[config.mk]
export PLATFORM = ihp-sg13g2
export DESIGN_NAME = tms1x00_sequencer
export DESIGN_NICKNAME = d
export VERILOG_FILES = /design/src/rtl/tms1x00_pkg.sv /design/src/rtl/tms1x00_call_stack.sv /design/src/rtl/tms1x00_sequencer.sv
export SDC_FILE = /design/constraint.sdc
export NUM_CORES = 1
export LEC_CHECK = 0
export ABC_AREA = 1
export BUFFER_PORTS_ARGS = -buffer_cell sg13g2_buf_1
export CORE_ASPECT_RATIO = 0.6
export CORE_MARGIN = 20
export CORE_UTILIZATION = 50
export DETAILED_ROUTE_END_ITERATION = 10
export GPL_ROUTABILITY_DRIVEN = 0
export PLACE_DENSITY = 0.7
export SYNTH_ARGS = -nofsm -noshare
export SYNTH_HDL_FRONTEND = slang
export SYNTH_HIERARCHICAL = 1
export SYNTH_SLANG_ARGS = --single-unit
export TNS_END_PERCENT = 1
[constraint.sdc]
create_clock -name clk -period 1.6 [get_ports clk]
set_clock_uncertainty 0.05 [all_clocks]
set_input_delay 0.4 -clock clk [delete_from_list [all_inputs] [get_ports clk]]
set_output_delay 0.4 -clock clk [all_outputs]
set_load 0.005 [all_outputs]
[src/rtl/tms1x00_pkg.sv]
// Shared definitions for the TMS1x00 program sequencer: opcode encodings,
// return-stack entry layout and the 6-bit PC LFSR step.
package tms1x00_pkg;

    localparam int PC_W   = 6;
    localparam int PAGE_W = 4;

    typedef enum logic [2:0] {
        OP_NONE = 3'd0,
        OP_BR   = 3'd1,
        OP_CALL = 3'd2,
        OP_RETN = 3'd3,
        OP_LDP  = 3'd4,
        OP_COMC = 3'd5
    } op_e;

    // Chapter is always carried so the stack layout does not depend on mode.
    typedef struct packed {
        logic              chapter;
        logic [PAGE_W-1:0] page;
        logic [PC_W-1:0]   pc;
    } ret_entry_t;

    localparam int RET_W = 1 + PAGE_W + PC_W;

    // 1f and 3f are patched so the shift register covers all 64 states.
    function automatic logic [PC_W-1:0] pc_next(input logic [PC_W-1:0] pc);
        if (pc == 6'h1f)
            return 6'h3f;
        else if (pc == 6'h3f)
            return 6'h3e;
        else
            return {pc[4:0], ~(pc[5] ^ pc[4])};
    endfunction

endpackage

[src/rtl/tms1x00_call_stack.sv]
// LIFO return stack for the sequencer, 1..4 entries deep.
// Push and pop in the same cycle are never issued by the sequencer.
module tms1x00_call_stack #(
    parameter int WIDTH = 11,
    parameter int DEPTH = 1
) (
    input  logic             clk,
    input  logic             rst_n,
    input  logic             push,
    input  logic             pop,
    input  logic [WIDTH-1:0] din,
    output logic [WIDTH-1:0] dout,
    output logic [2:0]       level,
    output logic             full,
    output logic             empty
);

    logic [WIDTH-1:0] r_mem [0:3];
    logic [2:0]       r_level;
    logic [1:0]       w_top;

    assign w_top = (r_level == 3'd0) ? 2'd0 : 2'(r_level - 3'd1);
    assign full  = (r_level == 3'(DEPTH));
    assign empty = (r_level == 3'd0);
    assign level = r_level;
    assign dout  = r_mem[w_top];

    // Storage carries no reset; only occupancy defines what is valid.
    always_ff @(posedge clk) begin
        if (push && !full)
            r_mem[r_level[1:0]] <= din;
    end

    always_ff @(posedge clk or negedge rst_n) begin
        if (!rst_n)
            r_level <= 3'd0;
        else if (push && !full)
            r_level <= r_level + 3'd1;
        else if (pop && !empty)
            r_level <= r_level - 3'd1;
    end

endmodule

[src/rtl/tms1x00_sequencer.sv]
// TMS1x00 program sequencer: PC, page, page buffer, chapter and return stack;
// produces the ROM fetch address and executes BR/CALL/RETN/LDP/COMC.
module tms1x00_sequencer
    import tms1x00_pkg::*;
#(
    parameter int          CHAPTER_EN  = 1,
    parameter int          STACK_DEPTH = 1,
    parameter logic [3:0]  RESET_PAGE  = 4'h0
) (
    input  logic                  clk,
    input  logic                  button_reset,
    input  logic                  step,
    input  logic                  op_valid,
    input  logic [2:0]            op_type,
    input  logic [5:0]            op_arg,
    input  logic                  status,
    output logic [9+CHAPTER_EN:0] rom_addr,
    output logic                  branch_taken,
    output logic                  in_sub,
    output logic [2:0]            stack_level,
    output logic                  stack_ovf
);

    logic [PC_W-1:0]   r_pc;
    logic [PAGE_W-1:0] r_page;
    logic [PAGE_W-1:0] r_pb;
    logic              r_chapter;
    logic              r_cb;
    logic              r_branch_taken;
    logic              r_stack_ovf;

    logic [PC_W-1:0]   w_pc_adv;
    logic [PC_W-1:0]   w_pc_d;
    logic [PAGE_W-1:0] w_page_d;
    logic [PAGE_W-1:0] w_pb_d;
    logic              w_chapter_d;
    logic              w_cb_d;
    logic              w_taken;
    logic              w_ovf_set;
    logic              w_push;
    logic              w_pop;
    logic              w_full;
    logic              w_empty;
    ret_entry_t        w_push_entry;
    ret_entry_t        w_top;

    // Return address is the instruction after the call when fetch advances too.
    assign w_pc_adv     = step ? pc_next(r_pc) : r_pc;
    assign w_push_entry = '{chapter: r_chapter, page: r_page, pc: w_pc_adv};

    tms1x00_call_stack #(
        .WIDTH (RET_W),
        .DEPTH (STACK_DEPTH)
    ) u_stack (
        .clk   (clk),
        .rst_n (button_reset),
        .push  (w_push),
        .pop   (w_pop),
        .din   (w_push_entry),
        .dout  (w_top),
        .level (stack_level),
        .full  (w_full),
        .empty (w_empty)
    );

    always_comb begin
        w_pc_d      = w_pc_adv;
        w_page_d    = r_page;
        w_pb_d      = r_pb;
        w_chapter_d = r_chapter;
        w_cb_d      = r_cb;
        w_taken     = 1'b0;
        w_ovf_set   = 1'b0;
        w_push      = 1'b0;
        w_pop       = 1'b0;
        if (op_valid) begin
            case (op_type)
                OP_LDP: w_pb_d = op_arg[3:0];
                OP_COMC: begin
                    if (CHAPTER_EN != 0)
                        w_cb_d = ~r_cb;
                end
                OP_BR: begin
                    if (status) begin
                        w_pc_d      = op_arg;
                        w_chapter_d = r_cb;
                        w_taken     = 1'b1;
                        if (w_empty)
                            w_page_d = r_pb;
                    end
                end
                OP_CALL: begin
                    if (status) begin
                        w_pc_d      = op_arg;
                        w_chapter_d = r_cb;
                        w_taken     = 1'b1;
                        if (!w_full) begin
                            w_push   = 1'b1;
                            w_page_d = r_pb;
                            w_pb_d   = r_page;
                        end else begin
                            w_ovf_set = 1'b1;
                        end
                    end
                end
                OP_RETN: begin
                    if (!w_empty) begin
                        w_pop       = 1'b1;
                        w_pc_d      = w_top.pc;
                        w_page_d    = w_top.page;
                        w_pb_d      = w_top.page;
                        w_chapter_d = w_top.chapter;
                    end else begin
                        w_page_d = r_pb;
                    end
                end
                default: ;
            endcase
        end
    end

    always_ff @(posedge clk or negedge button_reset) begin
        if (!button_reset) begin
            r_pc           <= '0;
            r_page         <= RESET_PAGE;
            r_pb           <= RESET_PAGE;
            r_chapter      <= 1'b0;
            r_cb           <= 1'b0;
            r_branch_taken <= 1'b0;
            r_stack_ovf    <= 1'b0;
        end else begin
            r_pc           <= w_pc_d;
            r_page         <= w_page_d;
            r_pb           <= w_pb_d;
            r_chapter      <= w_chapter_d;
            r_cb           <= w_cb_d;
            r_branch_taken <= w_taken;
            r_stack_ovf    <= r_stack_ovf | w_ovf_set;
        end
    end

    generate
        if (CHAPTER_EN != 0) begin : g_chapter
            assign rom_addr = {r_chapter, r_page, r_pc};
        end else begin : g_no_chapter
            assign rom_addr = {r_page, r_pc};
        end
    endgenerate

    assign branch_taken = r_branch_taken;
    assign in_sub       = !w_empty;
    assign stack_ovf    = r_stack_ovf;

endmodule

* Yosys cells after proc, flatten, opt, wreduce, memory -nomap -nowiden
Memory sizes are Yosys's and may differ from the RTL's. Cells that the tools add are included.
Storage, ports and cells: memory bits (writable) 44, output and inout port bits 17, register bits after elaboration 21, memories 1, word-level logic and storage cells 81
Memory list:
- u_stack.r_mem | depth 4, bits a word 11, rd ports 1, clocked after Yosys merged registers in 0, wr ports 1, line tms1x00_call_stack.sv:18 | logic [WIDTH-1:0] r_mem [0:3];
Cells by class: mux-type cells 38, bitwise logic cells 4, add/subtract/negate cells 2, reductions and logical operators 14, equal/unequal tests 14
Operators by type and width (count):
- 2-to-1 mux 6 bit | 6
- 2-to-1 mux 4 bit | 7
- one-hot mux 4 bit (3 select lines) | 2
- 2-to-1 mux 1 bit | 18
- one-hot mux 6 bit (2 select lines) | 1
- inequality test 2 bit, second input constant | 4
- AND reduction 4 bit | 2
- equality test 3 x 1 -> 1 bit, second input constant | 2
- equality test 3 x 2 -> 1 bit, second input constant | 2
- equality test 3 bit, second input constant | 2
- equality test 6 x 5 -> 1 bit, second input constant | 1
- equality test 6 bit, second input constant | 1
- 2-to-1 mux 3 bit | 2
- AND reduction 6 bit | 1
- nonzero test 3 bit | 2
- inequality test 2 x 1 -> 1 bit, second input constant | 2
- nonzero test 2 bit | 2
- adder 3 x 1 -> 3 bit, second input constant | 1
- zero test 3 bit | 1
- subtractor 3 x 1 -> 3 bit, second input constant | 1
- logical AND 1 bit | 2
- zero test 1 bit | 2
- 2-to-1 mux 2 bit | 1
- NOT 1 bit | 2
- other kinds (5) | 5

* Logic depth before layout (Yosys ltp)
depth in word-level cells 8, mapped depth 12, mapped depth without buffers 12

* Hierarchy
The synthesis kept the hierarchy.
By module, submodules not included:
- tms1x00_call_stack | area each 4243.9 sq um, cells each 278, times used 1, sequential area each 2302.5 sq um
- tms1x00_sequencer | area each 2064.6 sq um, cells each 157, times used 1, sequential area each 881.8 sq um

* Worst setup path before layout
Ideal clock, no wire load.
kind input to register, start input port op_type[1], end memory u_stack.r_mem[3][0], setup slack 0.155 ns, library setup time 0.130 ns, data required time 1.420 ns, arrival 1.265 ns, cell stages on the path 9, path buffers 2, path through inv_1 nor2_2 nand2b_1 nor3_1 and2_1 nand3_1 buf_1 buf_1 o21ai_1
On the way: cells in the longest elaborated chain, start to end 6
Ends and longest elaborated chain:
- from (decl) | line tms1x00_sequencer.sv:14 | input logic [2:0] op_type,
- equality test 3 x 2 -> 1 bit | line tms1x00_sequencer.sv:77 | case (op_type)
- 2-to-1 mux 1 bit | line tms1x00_sequencer.sv:77
- 2-to-1 mux 1 bit | line tms1x00_sequencer.sv:76 | if (op_valid) begin
- named net w_push | line tms1x00_sequencer.sv:40 | logic w_push;
- logical AND 1 bit | line tms1x00_call_stack.sv:30 | if (push && !full)
- 2-to-1 mux 1 bit | line tms1x00_call_stack.sv:30
- 2-to-1 mux 1 bit (not written as such) | line tms1x00_call_stack.sv:31 | r_mem[r_level[1:0]] <= din;
- to (decl) | line tms1x00_call_stack.sv:18
The timed path passes the listed nets, and every way through them passes these cells.

* Worst setup path after layout
start register u_stack.r_level[1], in the netlist u_stack/level[1], end output port in_sub
On the way: cells in the longest elaborated chain, start to end 2
Ends and longest elaborated chain:
- from (decl) | line tms1x00_call_stack.sv:19 | logic [2:0] r_level;
- from (signal assigned) | line tms1x00_call_stack.sv:38 | r_level <= r_level + 3'd1;
- from (signal assigned) | line tms1x00_call_stack.sv:40 | r_level <= r_level - 3'd1;
- zero test 3 bit | line tms1x00_call_stack.sv:24 | assign empty = (r_level == 3'd0);
- named net w_empty | line tms1x00_sequencer.sv:43 | logic w_empty;
- zero test 1 bit | line tms1x00_sequencer.sv:151 | assign in_sub = !w_empty;
- to (decl) | line tms1x00_sequencer.sv:19 | output logic in_sub,
The timed path passes the listed nets, and every way through them passes these cells.

==> impl_results.md <==
* Status: finished, violations left
* Routed via count at 2994
* Buf+Inv Stages, Crit Path at 3
* Max stage delay on crit path at 250 ps
* First-pass GRT wire length at 18500 um
* Antenna Violating Nets Remaining at 0
* Metal3 Usage GRT at 12.3%
* Metal2 usage at 16.3%
* Final period util at 89.3%
* Cell Chain, Critical Path: nor2_2 -> nand2_2 -> inv_1 -> inv_1 -> buf_1
* Grt Metal4 use at 0%
* Chip width at 185 um
* Sink Count at 65
* Area of the mapped netlist at 6310 um2
* DR DRC count at 0
* Max Transition Viols Final at 0
* Clock Latency Late Sink at 300 ps
* Worst VDD drop at 20.5 mV
* CTS tree: done
* Hold Path Stages at 2
* R2r startpoint: u_stack/level[1]
* Sink of the worst hold path: r_pb[2]
* Fmax achieved at 700 MHz
* Die Y at 127 um
* Most common cell on crit path: inv_1
* Final worst setup slack at 170 ps
* Power Dens Cells at 839 nW/um2
* Drt total wl at 11900 um
* Area grow syn2layout at 24.1%
* Antenna violations before repair at 0
* Root Buffer: buf_8
* Slowest CP cell: dfrbpq_1
* Core footprint at 12000 um2
* Main synth FF type: dfrbpq_1
* Critical Path Fanout Max at 8
* All-Layer GR Usage at 7.03%
* Setup WS pre-CTS at -59.9 ps
* Worst R2R End: r_page[2]
* Htree depth at 4
* Hold Startpoint: r_pb[2]
* Critical Path RT at 1150 ps
* Worst Tran Pin Value at 316 ps
* Slew Limit Headroom at 87.4%
* Minimum clock period at 1430 ps
* Initial drt markers at 115
* Seq/Total Area, Yosys at 50.5%
* Drt wl/cell at 21.3 um
* Initial Utilization at 52.5%
* Max-fanout violation count at 1
* Cells after synthesis at 435
* Vias per cell at 5.38
* Delay-heaviest family, CP: flip-flops
* Gr ovfl total at 0
* Library cells used by synthesis at 27
* Failing checks: fanout limit
* Worst Path Arrival at 980 ps
* Tap cells at 0
* R2r setup slk at 180 ps
* Post-detail-place hpwl at 9230 um
* Path depth of the worst reg2reg path at 10
* RSZ-0062 raised after global routing: false
* Leakage power at 306 nW
* PortBufs at 30
* Critical path endpoint category: primary output
* Syn Area/Cell at 14.5 um2
* Hold WC Path Type: reg2reg
* Vias in the first global route at 3026
* Cell Rows at 22
* Post-synth top area share at 50.5%
* Startpoint types: register
* CTS max path bufs at 2
* Yosys warning count at 4
* Final Setup Violations at 0
* Total Power at 6.57 mW
* Pin count of the biggest net entering global routing at 17
* Nets at 558
* Share of layout cells above drive strength 1 at 9.87%
* Die area at 23500 um2
* Yosys top cell by area: dfrbpq_1
* Drt pass-1 iters at 4
* CTS clk-pin slew, worst paths at 30 ps
* Top cells by area, synth: dfrbpq_1, nand2_1, o21ai_1
* Crit Path Category: reg2out
* Final hold violations at 0
* Gr busiest metal: Metal2
* Max cap viols at 0
* TritonCTS buffer count at 17
* Synthesized flop and latch total at 65
* # IOs at 31
* # diodes at 0
## stage by stage
stage	util [%]	cells	instance area, um2	hold WS (ps)	TNS, ps
after CTS	65.1	557	7830	237	0
after global routing	65.2	557	7830	227	0
after detailed placement	58.2	525	7000	228	-456
after floorplan	-	478	6620	216	0
final	65.2	557	7830	238	0
after global placement	58.2	525	7000	225	0
## worst register-to-register path, delay by kind of cell (launching register included)
family                 cells  stage delay (ps)
AO/OA/AOI/OAI              2              160
buffers and inverters      2              160
flip-flops                 1              250
AND/OR/NAND/NOR            6              670
## logic make-up (layout without fill, tap and decap cells)
group | Yosys count | after routing | share of synthesized area [%]
simple gates | 229 | 229 | 30.3
compound gates | 77 | 77 | 11.4
flops | 65 | 65 | 50.5
buf+inv | 60 | 139 | 6.87
xor+xnor | 2 | 2 | 0.460
other cells | 1 | 44 | 0.115
mux | 1 | 1 | 0.288
## flip-flops by register name (all words and copies together), names as in the netlist
| name | count |
|---|---|
| r_pc | 6 |
| stack_ovf | 1 |
| u_stack/r_mem | 44 |
| r_page | 4 |
| r_chapter | 1 |
| r_cb | 1 |
| r_pb | 4 |
| branch_taken | 1 |
| u_stack/level | 3 |
## cell usage in the layout, fill, tap and decap left out, drive strengths merged
cell / n
a21oi: 6
nand4: 2
dfrbpq: 65
or2: 1
tiehi: 44
nand2b: 46
nor2: 10
inv: 55
a21o: 1
nand3: 33
buf: 84
mux2: 1
nand2: 122
o21ai: 65
nor3: 7
and2: 2
nor2b: 6
xnor2: 2
a22oi: 5
## final cells by class
| class | instances | area, um2 |
|---|---|---|
| clock buffer | 17 | 749 |
| clock inverter | 15 | 81.6 |
| fill | 639 | 4180 |
| inverter | 40 | 230 |
| multi-input combinational | 309 | 2680 |
| sequential | 65 | 3180 |
| tie | 44 | 319 |
| timing repair buffer | 67 | 582 |
## routing by layer
| layer | vias up | wire length, um | part of all wire, % |
|---|---|---|---|
| Metal2 | 1312 | 5980 | 50 |
| Metal1 | 1631 | - | - |
| Metal5 | - | 0 | 0 |
| Metal3 | 51 | 5670 | 48 |
| Metal4 | 0 | 222 | 1.9 |
## cells in the mapped netlist, types with 2 or more instances
library cell,n
xnor2_1,2
a21oi_2,2
nor2b_1,6
nand3_1,33
and2_1,2
buf_8,2
nor3_2,5
o21ai_1,65
a22oi_1,5
nor2_1,6
buf_2,12
nor2_2,4
a21oi_1,4
dfrbpq_1,65
nand2_1,116
buf_1,5
inv_2,5
nor3_1,2
nand4_1,2
inv_1,35
nand2_2,6
nand2b_1,46
## where the power goes
part | internal, mW | switching (mW) | total, mW
clock network | 1.52 | 0.612 | 2.13
logic | 0.587 | 0.930 | 1.52
registers | 2.74 | 0.183 | 2.92
total | 4.85 | 1.73 | 6.57
## how the worst max path moves through the flow
stage | start | to | slack [ps] | depth (start not counted)
floorplan | op_type[1] | u_stack/r_mem[3][0] | 160 | 9
global placement | op_type[1] | u_stack/r_mem[0][5] | 3 | 9
detailed placement | op_type[1] | u_stack/r_mem[0][5] | -60 | 9
CTS | u_stack/level[1] | r_page[2] | 110 | 10
global route | u_stack/level[1] | r_pb[1] | 40 | 10
finish | u_stack/level[1] | in_sub | 170 | 5
## what timing repair did
item                       CTS  global route
hold buffers                 0             0
setup buffers                0             0
setup endpoints to repair    0             2
resized for setup            0             1
(Power assumes the default switching activity.)
